## src/rtl/cic_decim_ctrl_if.sv

```systemverilog
// Control/status bundle between the CIC comb sequencer and its host/datapath.
// The slave side is the sequencer; the master side drives run control and rate requests.
interface cic_decim_ctrl_if #(
  parameter int RATE_WIDTH = 8
);
  logic                  enable;
  logic                  sample_strobe;
  logic [RATE_WIDTH-1:0] rate_in;
  logic                  rate_load;
  logic                  hold_strobe;
  logic                  comb_strobe;
  logic                  comb_sel;
  logic                  out_valid_i;
  logic                  out_valid_q;
  logic [RATE_WIDTH-1:0] rate_active;
  logic                  overrun;

  modport master (
    output enable, sample_strobe, rate_in, rate_load,
    input  hold_strobe, comb_strobe, comb_sel, out_valid_i, out_valid_q, rate_active, overrun
  );

  modport slave (
    input  enable, sample_strobe, rate_in, rate_load,
    output hold_strobe, comb_strobe, comb_sel, out_valid_i, out_valid_q, rate_active, overrun
  );
endinterface

```

## src/rtl/cic_decim_ctrl.sv

```systemverilog
// CIC decimator comb-section sequencer: counts samples to each decimation boundary,
// latches I/Q, runs the shared differentiator for I then Q, and flags comb exits.
module cic_decim_ctrl #(
  parameter int RATE_WIDTH   = 8,
  parameter int DEFAULT_RATE = 16,
  parameter int MIN_RATE     = 4,
  parameter int COMB_STAGES  = 4
) (
  input logic             clock,
  input logic             reset,
  cic_decim_ctrl_if.slave bus
);
  typedef enum logic [2:0] {
    IDLE   = 3'd0,
    COUNT  = 3'd1,
    HOLD   = 3'd2,
    COMB_I = 3'd3,
    COMB_Q = 3'd4
  } state_t;

  localparam logic [RATE_WIDTH-1:0] MIN_RATE_W = RATE_WIDTH'(MIN_RATE);
  localparam logic [RATE_WIDTH-1:0] DEF_RATE_W = RATE_WIDTH'(DEFAULT_RATE);
  localparam logic [RATE_WIDTH-1:0] ONE_W      = RATE_WIDTH'(1'b1);

  state_t                 state_r;
  logic [RATE_WIDTH-1:0]  count_r;
  logic [RATE_WIDTH-1:0]  pending_r;
  logic                   pending_vld_r;
  logic [COMB_STAGES-1:0] line_i_r;
  logic [COMB_STAGES-1:0] line_q_r;
  logic                   boundary_s;
  logic                   in_pair_s;

  function automatic logic [RATE_WIDTH-1:0] clamp_rate(input logic [RATE_WIDTH-1:0] req);
    if (req < MIN_RATE_W) begin
      return MIN_RATE_W;
    end else begin
      return req;
    end
  endfunction

  assign boundary_s = bus.enable && bus.sample_strobe && (count_r == (bus.rate_active - ONE_W));
  assign in_pair_s  = (state_r == HOLD) || (state_r == COMB_I) || (state_r == COMB_Q);

  // Sample counter plus pending/active rate; a new rate only takes effect where the count restarts.
  always_ff @(posedge clock) begin
    if (!reset) begin
      count_r         <= '0;
      pending_r       <= '0;
      pending_vld_r   <= 1'b0;
      bus.rate_active <= DEF_RATE_W;
    end else begin
      if (!bus.enable || boundary_s) begin
        count_r <= '0;
      end else if (bus.sample_strobe) begin
        count_r <= count_r + ONE_W;
      end
      if (bus.rate_load) begin
        pending_r     <= clamp_rate(bus.rate_in);
        pending_vld_r <= 1'b1;
      end else if (pending_vld_r && (boundary_s || !bus.enable)) begin
        bus.rate_active <= pending_r;
        pending_vld_r   <= 1'b0;
      end
    end
  end

  // Pair sequencer; strobes are registered on the transition into the state that owns them.
  always_ff @(posedge clock) begin
    if (!reset) begin
      state_r         <= IDLE;
      bus.hold_strobe <= 1'b0;
      bus.comb_strobe <= 1'b0;
      bus.comb_sel    <= 1'b0;
      bus.overrun     <= 1'b0;
    end else begin
      bus.hold_strobe <= 1'b0;
      bus.comb_strobe <= 1'b0;
      case (state_r)
        IDLE: begin
          if (bus.enable) begin
            state_r <= COUNT;
          end
        end
        COUNT: begin
          if (boundary_s) begin
            state_r         <= HOLD;
            bus.hold_strobe <= 1'b1;
          end else if (!bus.enable) begin
            state_r <= IDLE;
          end
        end
        HOLD: begin
          state_r         <= COMB_I;
          bus.comb_strobe <= 1'b1;
          bus.comb_sel    <= 1'b0;
        end
        COMB_I: begin
          state_r         <= COMB_Q;
          bus.comb_strobe <= 1'b1;
          bus.comb_sel    <= 1'b1;
        end
        COMB_Q: begin
          state_r <= bus.enable ? COUNT : IDLE;
        end
        default: begin
          state_r <= IDLE;
        end
      endcase
      if (!bus.enable) begin
        bus.overrun <= 1'b0;
      end else if (boundary_s && in_pair_s) begin
        bus.overrun <= 1'b1;
      end
    end
  end

  // Per-channel copy of the comb strobe, aged through the differentiator latency.
  always_ff @(posedge clock) begin
    if (!reset) begin
      line_i_r <= '0;
      line_q_r <= '0;
    end else begin
      line_i_r[0] <= bus.comb_strobe & ~bus.comb_sel;
      line_q_r[0] <= bus.comb_strobe & bus.comb_sel;
      for (int k = 1; k < COMB_STAGES; k++) begin
        line_i_r[k] <= line_i_r[k-1];
        line_q_r[k] <= line_q_r[k-1];
      end
    end
  end

  assign bus.out_valid_i = line_i_r[COMB_STAGES-1];
  assign bus.out_valid_q = line_q_r[COMB_STAGES-1];
endmodule

```

## src/flat_wrapper.sv

```systemverilog
// flat-port wrapper written by rule: the top's interface ports become plain ports
module cic_decim_ctrl_flat 
#(
  parameter int RATE_WIDTH   = 8,
  parameter int DEFAULT_RATE = 16,
  parameter int MIN_RATE     = 4,
  parameter int COMB_STAGES  = 4
)
  (clock, reset, bus_enable, bus_sample_strobe, bus_rate_in, bus_rate_load, bus_hold_strobe, bus_comb_strobe, bus_comb_sel, bus_out_valid_i, bus_out_valid_q, bus_rate_active, bus_overrun);
  cic_decim_ctrl_if #(.RATE_WIDTH(RATE_WIDTH)) bus_i ();
  input logic clock;
  input logic reset;
  input wire logic [$bits(bus_i.enable)-1:0] bus_enable;
  input wire logic [$bits(bus_i.sample_strobe)-1:0] bus_sample_strobe;
  input wire logic [$bits(bus_i.rate_in)-1:0] bus_rate_in;
  input wire logic [$bits(bus_i.rate_load)-1:0] bus_rate_load;
  output wire logic [$bits(bus_i.hold_strobe)-1:0] bus_hold_strobe;
  output wire logic [$bits(bus_i.comb_strobe)-1:0] bus_comb_strobe;
  output wire logic [$bits(bus_i.comb_sel)-1:0] bus_comb_sel;
  output wire logic [$bits(bus_i.out_valid_i)-1:0] bus_out_valid_i;
  output wire logic [$bits(bus_i.out_valid_q)-1:0] bus_out_valid_q;
  output wire logic [$bits(bus_i.rate_active)-1:0] bus_rate_active;
  output wire logic [$bits(bus_i.overrun)-1:0] bus_overrun;
  assign bus_i.enable = bus_enable;
  assign bus_i.sample_strobe = bus_sample_strobe;
  assign bus_i.rate_in = bus_rate_in;
  assign bus_i.rate_load = bus_rate_load;
  assign bus_hold_strobe = bus_i.hold_strobe;
  assign bus_comb_strobe = bus_i.comb_strobe;
  assign bus_comb_sel = bus_i.comb_sel;
  assign bus_out_valid_i = bus_i.out_valid_i;
  assign bus_out_valid_q = bus_i.out_valid_q;
  assign bus_rate_active = bus_i.rate_active;
  assign bus_overrun = bus_i.overrun;
  cic_decim_ctrl #(.RATE_WIDTH(RATE_WIDTH), .DEFAULT_RATE(DEFAULT_RATE), .MIN_RATE(MIN_RATE), .COMB_STAGES(COMB_STAGES)) u_core (.clock(clock), .reset(reset), .bus(bus_i));
endmodule
```

## config.mk

```make
export PLATFORM = ihp-sg13g2
export DESIGN_NAME = cic_decim_ctrl_flat
export DESIGN_NICKNAME = d
export VERILOG_FILES = /design/src/rtl/cic_decim_ctrl_if.sv /design/src/rtl/cic_decim_ctrl.sv /design/src/flat_wrapper.sv
export SDC_FILE = /design/constraint.sdc
export NUM_CORES = 1
export LEC_CHECK = 0
export BUFFER_PORTS_ARGS = -buffer_cell sg13g2_buf_2
export CAP_MARGIN = 20
export CORE_ASPECT_RATIO = 1.25
export CORE_MARGIN = 20
export CORE_UTILIZATION = 61
export DETAILED_ROUTE_END_ITERATION = 7
export PLACE_DENSITY = 0.86
export SYNTH_ARGS = -nofsm -noshare
export SYNTH_HDL_FRONTEND = slang
export SYNTH_SLANG_ARGS = --single-unit
```

## constraint.sdc

```tcl
create_clock -name clock -period 4.16 [get_ports clock]
set_clock_uncertainty 0.15 [all_clocks]
set_input_delay 0.208 -clock clock [delete_from_list [all_inputs] [get_ports clock]]
set_output_delay 0.208 -clock clock [all_outputs]
set_load 0.005 [all_outputs]
```

==> summary.md, run 1 <==
| Metric | Value |
|---|---|
| Outcome | `complete, no violations` |
| Hold crit path type | `input port to register` |
| Power Dens Cells | `169 nW/um2` |
| DP Wirelength | `4110 um` |
| Placed Area | `4080 um2` |
| Register area share after synthesis | `54.7%` |
| Die area | `13600 um2` |
| Drt pass-1 iters | `4` |
| Hold path depth | `3` |
| Fmax | `507 MHz` |
| CTS buffer count | `9` |
| Routed Antenna Nets | `0` |
| Clock root buffer | `buf_4` |
| Final period demand of the worst path | `1.97 ns` |
| Syn avg cell area | `18.0 um2` |
| Global-route wire length before repair | `8630 um` |
| DRC Markers | `0` |
| Worst Path Arrival | `1.92 ns` |
| CP most frequent cell | `mux2_1` |
| FP Rows | `21` |
| Post-CTS Setup Inserts | `0` |
| Pin count of the biggest net entering global routing | `9` |
| WL Metal4 | `128 um` |
| Vias per cell | `5.11` |
| Pleak | `94.8 nW` |
| Max_cap viols | `0` |
| Buffers on Ports | `26` |
| Most common cell in the synthesized netlist | `dfrbpq_1` |
| Layout Nets | `289` |
| Final Cycle Share | `47.4%` |
| Tap cells | `0` |
| GP Congestion | `0.507` |
| Post-Syn Instances | `199` |
| Wire per inst | `18.7 um` |
| Final hold violations | `0` |
| Core Box Area | `5410 um2` |
| Pins over their slew limit | `0` |
| Synth top area cells | `dfrbpq_1 (55%), and2_1 (5.3%), mux2_1 (5.1%), nand2_1 (4.9%), a21oi_1 (3.0%)` |
| VDD IR max | `1.76 mV` |
| Vias in the first global route | `1466` |
| Crit path max-delay cell type | `a22oi_1` |
| N_diodes | `0` |
| Chip width | `109 um` |
| Metal3 WL | `2060 um` |
| RSZ-0062 raised after global routing | `false` |
| Crit path max fanout | `8` |
| Final Util | `78.1%` |
| RR Endpoint | `u_core.bus.rate_active[3]` |
| Area leader, netlist | `dfrbpq_1` |
| Die H | `126 um` |
| Register-to-register setup slack | `2.19 ns` |
| H-tree depth | `3` |
| CTS max path bufs | `2` |
| # clock sinks | `40` |
| Worst r2r src | `u_core.bus.rate_active[0]` |
| Post-route cell area | `4220 um2` |
| Startpoint Class | `register` |
| Post-Route WL | `5130 um` |
| Congestion Overflow GR | `0` |
| Most common library cells after synthesis | `dfrbpq_1 (40), nand2_1 (24), and2_1 (21)` |
| Crit Path Class | `register to register` |
| Synth Cell Area | `3580 um2` |
| Top_reg_cell synth | `dfrbpq_1` |
| Share of layout cells above drive strength 1 | `14.6%` |
| Hold_sp | `bus_rate_in[5]` |
| DR vias | `1400` |
| Final Setup Violations | `0` |
| Hold EP | `u_core.pending_r[5]` |
| Rel. slew slack | `83.0%` |
| Layout area overhead | `17.9%` |
| FF+latch count, synth | `40` |
| Endpoint type of the worst setup path | `register` |
| CTS tree | `done` |
| Worst-Skew Late Latency | `0.22 ns` |
| Clk slew on worst S/H paths | `0.04 ns` |
| Pins over their fanout limit | `0` |
| CP max stage delay | `0.37 ns` |
| Top-area cell type share of the netlist area | `54.7%` |
| CP required | `4.11 ns` |
| Antenna violations before repair | `0` |
| Critical-path cell list | `nor4_2, mux2_2, mux2_1, o21ai_1, a22oi_1, mux2_1` |
| Metal2 WL | `2930 um` |
| I/O pin count | `27` |
| GRT Total Usage | `5.72%` |
| Drt initial violations | `49` |
| Setup TNS | `0 ns` |
| Initial Util | `66.2%` |
| Cell variety after synth | `29` |
| Ys Warns | `1` |
| Worst r2r path cells | `6` |
| Actual slew at the worst max-slew pin | `0.427 ns` |
==> critical path: cells and delay by family (launching register included) <==
kind,cells,cell delay [ns]
AO/OA/AOI/OAI,2,0.63
flip-flops,1,0.23
multiplexers,3,0.56
AND/OR/NAND/NOR,1,0.28
==> kinds of logic (layout without fill, tap and decap cells) <==
family,count (synthesis),count (layout),synth area share (%)
AO/OA/AOI/OAI,24,24,6.99
XOR/XNOR,14,14,5.67
buffers and inverters,15,51,3.24
flip-flops,40,40,54.7
multiplexers,12,12,6.18
other,1,40,0.203
AND/OR/NAND/NOR,93,93,23.0
==> how the worst max path moves through the flow <==
stage | startpoint | cells after the start | end
floorplan | u_core.bus.rate_active[0] | 7 | u_core.bus.rate_active[4]
global placement | u_core.bus.rate_active[0] | 6 | u_core.bus.rate_active[0]
detailed placement | u_core.bus.rate_active[0] | 6 | u_core.bus.rate_active[3]
CTS | u_core.bus.rate_active[0] | 6 | u_core.bus.rate_active[3]
global route | u_core.bus.rate_active[0] | 6 | u_core.bus.rate_active[2]
finish | u_core.bus.rate_active[0] | 6 | u_core.bus.rate_active[3]
==> per-stage QoR <==
stage                     instances  setup slack [ns]  total power, mW  hold slack (ns)
after floorplan                 238              2.56            0.557           0.0990
after global placement          264              2.24            0.565            0.101
after detailed placement        264              2.18            0.566            0.102
after CTS                       273              2.17            0.720          0.00769
after global routing            274              2.05            0.740          0.00136
final                           274              2.19            0.715           0.0216
==> layer usage <==
layer	share of wire (%)	vias up	GRT usage [%]
Metal5	0	-	0
Metal4	2.5	0	0.215
Metal3	40	21	8.33
Metal2	57	567	15.4
Metal1	-	812	-
==> power by group <==
part / total [mW] / switching [mW] / internal (mW)
Sequential: 0.529 / 0.00298 / 0.526
Combinational: 0.0319 / 0.0187 / 0.0132
Clock: 0.154 / 0.0751 / 0.0791
Total: 0.715 / 0.0968 / 0.618
==> area by class of cell <==
class / instances / area [um2]
Multi-Input combinational cell: 143 / 1500
Sequential cell: 40 / 1960
Fill cell: 235 / 1190
Inverter: 9 / 49.0
Tie cell: 40 / 290
Clock buffer: 9 / 131
Timing Repair Buffer: 33 / 296
==> what timing repair did <==
| item | in CTS | in global routing |
|---|---|---|
| gates resized for setup | 0 | 0 |
| endpoints found under the hold margin | 0 | 1 |
| hold buffers | 0 | 1 |
==> flip-flops by register name, summed over array words and instances, names as in the netlist <==
name	count
u_core.pending_r	8
u_core.bus.rate_active	8
u_core.bus.comb_sel	1
u_core.count_r	8
u_core.state_r	3
u_core.bus.comb_strobe	1
u_core.pending_vld_r	1
u_core.line_q_r	4
u_core.bus.overrun	1
u_core.bus.hold_strobe	1
u_core.line_i_r	4
==> placed cells by master, fill, tap and decap left out <==
cell type / count
inv_1: 9
nor3_1: 4
nand2_1: 24
mux2_2: 2
nor2b_1: 3
buf_1: 6
nor2_2: 2
dfrbpq_1: 40
a22oi_1: 1
nor4_2: 1
nor4_1: 1
or4_1: 1
nand3_1: 8
nor2_1: 13
o21ai_1: 4
dlygate4sd3_1: 1
buf_4: 9
a221oi_1: 3
xor2_1: 7
nand3b_1: 3
nand2b_1: 7
nand4_1: 3
xnor2_1: 7
buf_2: 26
tiehi: 40
mux2_1: 10
a21oi_1: 12
a21o_1: 4
and2_1: 21
and3_1: 2
No activity file was read; power rests on OpenSTA's default activity.
==> run 2, diff against run 1 <==
Settings changed: CORE_UTILIZATION 61 to 51, PLACE_DENSITY 0.86 to 0.77.
Clock period 4.16 ns to 1.6 ns, I/O delays scaled along.
==> run 2 against run 1 <==
  * Register-to-register slack worse by 2.1 ns
  * Sequential power rose to 2.6 times the previous value
  * Combinational power rose to 3.3 times the previous value
  * Die area up 13%
  * Utilization down 11 points
  * Clock power rose to 3.1 times the previous value
  * Power rose to 2.7 times the previous value
  * Setup slack worse by 2.1 ns
  * Fmax up 29%
  * Critical endpoint is now u_core.bus.rate_active[7]
==> summary.md, run 2 (synthesis gave the netlist of run 1 again) <==
| Metric | Value |
|---|---|
| Metal2 WL | `3640 um` |
| Biggest regs | `u_core.bus.rate_active x8, u_core.count_r x8, u_core.pending_r x8` |
| Drt initial violations | `74` |
| DRC Markers | `0` |
| H-tree depth | `3` |
| Metal3 WL | `2030 um` |
| Worst r2r path cells | `8` |
| Pleak | `161 nW` |
| Global-route wire length before repair | `9390 um` |
| DR vias | `1485` |
| CTS tree | `done` |
| Placed Area | `4120 um2` |
| Post-CTS Setup Inserts | `0` |
| CP most frequent cell | `mux2_1` |
| Vias in the first global route | `1515` |
| Wire per inst | `19.3 um` |
| Hold EP | `u_core.pending_r[6]` |
| Antenna violations before repair | `0` |
| Fmax | `656 MHz` |
| Die area | `15400 um2` |
| Post-Route WL | `5730 um` |
| GRT Total Usage | `5.78%` |
| WL Metal4 | `56 um` |
| DP Wirelength | `4230 um` |
| Tap cells | `0` |
| Most frequent cells in the layout | `tiehi (40), dfrbpq_1 (37), buf_2 (29)` |
| Chip width | `115 um` |
| Critical path's top delay family | `multiplexers` |
| Routed Antenna Nets | `0` |
| Outcome | `complete, no violations` |
| CTS max path bufs | `2` |
| N_diodes | `0` |
| VDD IR max | `6.65 mV` |
| Pins over their fanout limit | `0` |
| I/O pin count | `27` |
| Final hold violations | `0` |
| Actual slew at the worst max-slew pin | `0.173 ns` |
| Register-to-register setup slack | `0.08 ns` |
| Total power | `1.96 mW` |
| Number of cells on the critical path | `8` |
| Pin count of the biggest net entering global routing | `9` |
| Final period demand of the worst path | `1.52 ns` |
| Endpoint type of the worst setup path | `register` |
| Final Cycle Share | `95.2%` |
| Share of layout cells above drive strength 1 | `15.8%` |
| # clock sinks | `40` |
| Startpoint Class | `register` |
| Clk slew on worst S/H paths | `0.04 ns` |
| Clock root buffer | `buf_4` |
| Initial Util | `53.1%` |
| Setup WS pre-CTS | `0.0394 ns` |
| Final Setup Violations | `0` |
| Final worst slack | `0.0762 ns` |
| Drt pass-1 iters | `4` |
| CTS buffer count | `9` |
| Worst r2r src | `u_core.bus.rate_active[1]` |
| Crit path max-delay cell type | `dfrbpq_2` |
| Post-route cell area | `4520 um2` |
| Die H | `134 um` |
| Crit Path Class | `register to register` |
| CP max stage delay | `0.21 ns` |
| Vias per cell | `5.00` |
| Rel. slew slack | `93.1%` |
| Setup TNS | `0 ns` |
| Final Util | `66.9%` |
| Worst Path Arrival | `1.48 ns` |
| Hold crit path type | `input port to register` |
| CP required | `1.56 ns` |
| Worst Hold Slack | `0.0580 ns` |
| Max_cap viols | `0` |
| Layout area overhead | `26.1%` |
| Placed cells | `269` |
| GP Congestion | `0.486` |
| Non-filler cells, final | `297` |
| RR Endpoint | `u_core.bus.rate_active[7]` |
| FP Rows | `24` |
| Critical-path cell list | `nor4_2, buf_2, xnor2_1, mux2_1, o21ai_1, a22oi_1, buf_8, mux2_1` |
| Congestion Overflow GR | `0` |
| Commonest non-fill, non-tap cell in the layout | `tiehi` |
| WP buf/inv | `2` |
| Pins over their slew limit | `0` |
| Worst-Skew Late Latency | `0.23 ns` |
| Crit path max fanout | `8` |
| Core Box Area | `6750 um2` |
| Buffers on Ports | `26` |
| Hold path depth | `4` |
| Number of fill cells in the layout | `344` |
| Power Dens Cells | `434 nW/um2` |
| Layout Nets | `305` |
| Hold_sp | `bus_rate_load` |
==> run 2: final cells by class <==
type | instances | area, um2 | share of cell area (%)
Tie cell | 40 | 290 | 6.43
Timing Repair Buffer | 49 | 533 | 11.8
Sequential cell | 40 | 1970 | 43.5
Inverter | 9 | 49.0 | 1.08
Clock buffer | 16 | 181 | 4.02
Multi-Input combinational cell | 143 | 1500 | 33.2
==> run 2: what timing repair did <==
item,in CTS,in global routing
gates resized for setup,0,6
setup endpoints to repair,0,13
hold endpoints to repair,22,0
hold buffers,12,0
==> run 2: layer usage <==
metal / track usage, % / vias to the layer above / part of all wire, %
Metal3: 7.32 / 18 / 35
Metal5: 0 / - / 0.017
Metal2: 16.8 / 614 / 63
Metal4: 0 / 2 / 0.98
Metal1: - / 851 / -
==> run 2: power breakdown <==
group,internal [mW],switching (mW)
combinational,0.0518,0.0545
clock,0.255,0.226
sequential,1.37,0.00751
==> run 2: worst max path at each step <==
stage / from / to / slack [ns]
2_1_floorplan: u_core.bus.rate_active[1] / u_core.bus.rate_active[4] / 0.01
3_3_place_gp: u_core.bus.rate_active[1] / u_core.bus.rate_active[0] / 0.09
3_5_place_dp: u_core.bus.rate_active[1] / u_core.bus.rate_active[1] / 0.04
4_1_cts: u_core.bus.rate_active[1] / u_core.bus.rate_active[7] / 0.01
5_1_grt: u_core.bus.rate_active[1] / u_core.bus.rate_active[7] / -0.003
6_report: u_core.bus.rate_active[1] / u_core.bus.rate_active[7] / 0.08
==> run 2: worst reg2reg max path: stages, from the launching register on <==
cell	delay, ns
dfrbpq_2	0.21
nor4_2	0.18
buf_2	0.14
xnor2_1	0.09
mux2_1	0.11
o21ai_1	0.09
a22oi_1	0.13
buf_8	0.12
mux2_1	0.17
==> run 3, diff against run 2 <==
Settings changed: CORE_UTILIZATION 51 to 57, PLACE_DENSITY 0.77 to 0.81.
Clock period 1.6 ns to 1.5 ns, I/O delays scaled along.
==> run 3 against run 2 <==
  * The run now ends with negative setup slack unresolved
  * Global-route usage rose by 0.18 points
  * Non-clock buffer count rose by 8
  * Count of clock-buffer cells in the layout fell by 1
  * Utilization rose by 12 points
  * Routed wire length fell by 1.2%
  * Combinational power rose by 13%
  * First-iteration DRC count fell by 12%
  * Flip-flop and latch count did not move
  * Clock power rose by 4.2%
  * Cell count rose by 2.4%
  * Critical path depth fell by 1
  * Power rose by 6.4%
  * Critical endpoint is now u_core.state_r[1]
  * Largest power group unchanged
==> summary.md, run 3 (synthesis gave the netlist of run 1 again) <==
| Metric | Value |
|---|---|
| Vias in the first global route | `1532` |
| Layout area overhead | `29.1%` |
| Hold_sp | `bus_rate_load` |
| Final Setup Violations | `1` |
| Power Dens Cells | `452 nW/um2` |
| Global-route wire length before repair | `9160 um` |
| Core Box Area | `5870 um2` |
| Clock root buffer | `buf_4` |
| Tap cells | `0` |
| Post-Route WL | `5660 um` |
| N_diodes | `0` |
| I/O pin count | `27` |
| Failing checks | `negative setup slack` |
| Post-route cell area | `4620 um2` |
| Most frequent cells in the layout | `tiehi (40), dfrbpq_1 (37), buf_2 (29)` |
| Register-to-register setup slack | `-0.006 ns` |
| Initial Util | `61.0%` |
| Endpoint type of the worst setup path | `register` |
| Share of layout cells above drive strength 1 | `18.1%` |
| Buffers on Ports | `26` |
| Startpoint Class | `register` |
| Pins over their fanout limit | `0` |
| Pin count of the biggest net entering global routing | `9` |
| DR vias | `1530` |
| Hold EP | `u_core.pending_r[4]` |
| Outcome | `complete, but fails checks` |
| Antenna violations before repair | `0` |
| Hold crit path type | `input port to register` |
| DP Wirelength | `4080 um` |
| Die H | `129 um` |
| Total power | `2.09 mW` |
| Non-filler cells, final | `304` |
| # clock sinks | `40` |
| Max_cap viols | `0` |
| Placed Area | `4220 um2` |
| Routed Antenna Nets | `0` |
| Final period demand of the worst path | `1.51 ns` |
| CTS max path bufs | `2` |
| Congestion Overflow GR | `0` |
| Die area | `14300 um2` |
| Clk slew on worst S/H paths | `0.04 ns` |
| Commonest non-fill, non-tap cell in the layout | `tiehi` |
| Pleak | `104 nW` |
| Final worst slack | `-0.00620 ns` |
| RSZ-0062 raised after global routing | `true` |
| Final Cycle Share | `100%` |
| Chip width | `111 um` |
| Drt initial violations | `65` |
| Setup TNS | `-0.00620 ns` |
| Crit path max fanout | `5` |
| Wire per inst | `18.6 um` |
| Biggest regs | `u_core.bus.rate_active x8, u_core.count_r x8, u_core.pending_r x8` |
| Worst-Skew Late Latency | `0.22 ns` |
| VDD IR max | `4.94 mV` |
| FP Rows | `22` |
| DRC Markers | `0` |
| Rel. slew slack | `93.0%` |
| RR Endpoint | `u_core.state_r[1]` |
| Placed cells | `276` |
| Fmax | `664 MHz` |
| Crit Path Class | `register to register` |
| H-tree depth | `3` |
| Pins over their slew limit | `0` |
| CTS tree | `done` |
| Actual slew at the worst max-slew pin | `0.174 ns` |
| Worst Path Arrival | `1.45 ns` |
| Hold path depth | `4` |
| Worst r2r path cells | `7` |
| CTS buffer count | `9` |
| Worst r2r src | `u_core.bus.rate_active[3]` |
| GRT Total Usage | `5.96%` |
| Drt pass-1 iters | `4` |
| GP Congestion | `0.503` |
| Layout Nets | `313` |
| CP required | `1.45 ns` |
| Final hold violations | `0` |
| Vias per cell | `5.03` |
==> run 3: changes by cell type in the layout (fill, tap and decap cells not counted) <==
| cell | previous run | this run |
|---|---|---|
| dlygate4sd3_1 | 12 | 13 |
| buf_1 | 14 | 19 |
| nor2_2 | 2 | 8 |
| nor2_1 | 13 | 7 |
| buf_8 | 1 | 2 |
| nor3_1 | 4 | 3 |
| nor3_2 | 0 | 1 |
==> run 3: per-layer routing <==
metal | track usage, % | wire length [um] | share of wire [%]
Metal2 | 17.1 | 3360 | 59
Metal3 | 8.13 | 2180 | 39
Metal4 | 0 | 121 | 2.1
Metal5 | 0 | 0 | 0
==> run 3: stage by stage <==
step	setup slack (ns)	utilization, %	hold slack (ns)
global placement	0.0317	72.0	0.101
global route	-0.109	78.8	0.0774
floorplan	-0.0855	-	0.0175
CTS	0.00358	78.6	0.0354
detailed placement	-0.00638	72.0	0.103
finish	-0.00620	78.8	0.0617
==> run 3: worst max-delay path: stages (launching register included) <==
cell and delay [ns]:
dfrbpq_2 0.19, nor4_2 0.17, buf_2 0.14, nand4_1 0.13, a221oi_1 0.23, buf_2 0.15
nand4_1 0.11, a21oi_1 0.10
==> run 3: where the power goes <==
part	switching (mW)	internal, mW	total, mW
registers	0.00788	1.46	1.47
clock network	0.236	0.265	0.501
logic	0.0601	0.0604	0.120
==> run 3: worst max path at each step <==
| stage | start | to | slack (ns) | cells after the start |
|---|---|---|---|---|
| floorplan | u_core.bus.rate_active[1] | u_core.bus.rate_active[4] | -0.09 | 7 |
| global placement | u_core.bus.rate_active[3] | u_core.count_r[0] | 0.03 | 9 |
| detailed placement | u_core.bus.rate_active[3] | u_core.count_r[2] | -0.006 | 9 |
| CTS | u_core.bus.rate_active[3] | u_core.bus.rate_active[0] | 0.004 | 8 |
| global route | u_core.bus.rate_active[3] | u_core.state_r[1] | -0.11 | 7 |
| finish | u_core.bus.rate_active[3] | u_core.state_r[1] | -0.006 | 7 |
==> run 3: final cells by class <==
class,count,area [um2]
flip-flops and latches,40,1970
multi-input cells,143,1530
fillers,249,1240
repair buffers,57,617
tie cells,40,290
clock buffers,15,174
inverters,9,49.0
==> run 3: timing repair <==
item                                   4_1_cts  5_1_grt
pin swaps                                    2        2
endpoints found under the hold margin       18        0
resized for setup                            2        3
hold buffers                                13        0
setup endpoints to repair                   18       21
setup buffers                                0        0
gates cloned                                 0        0
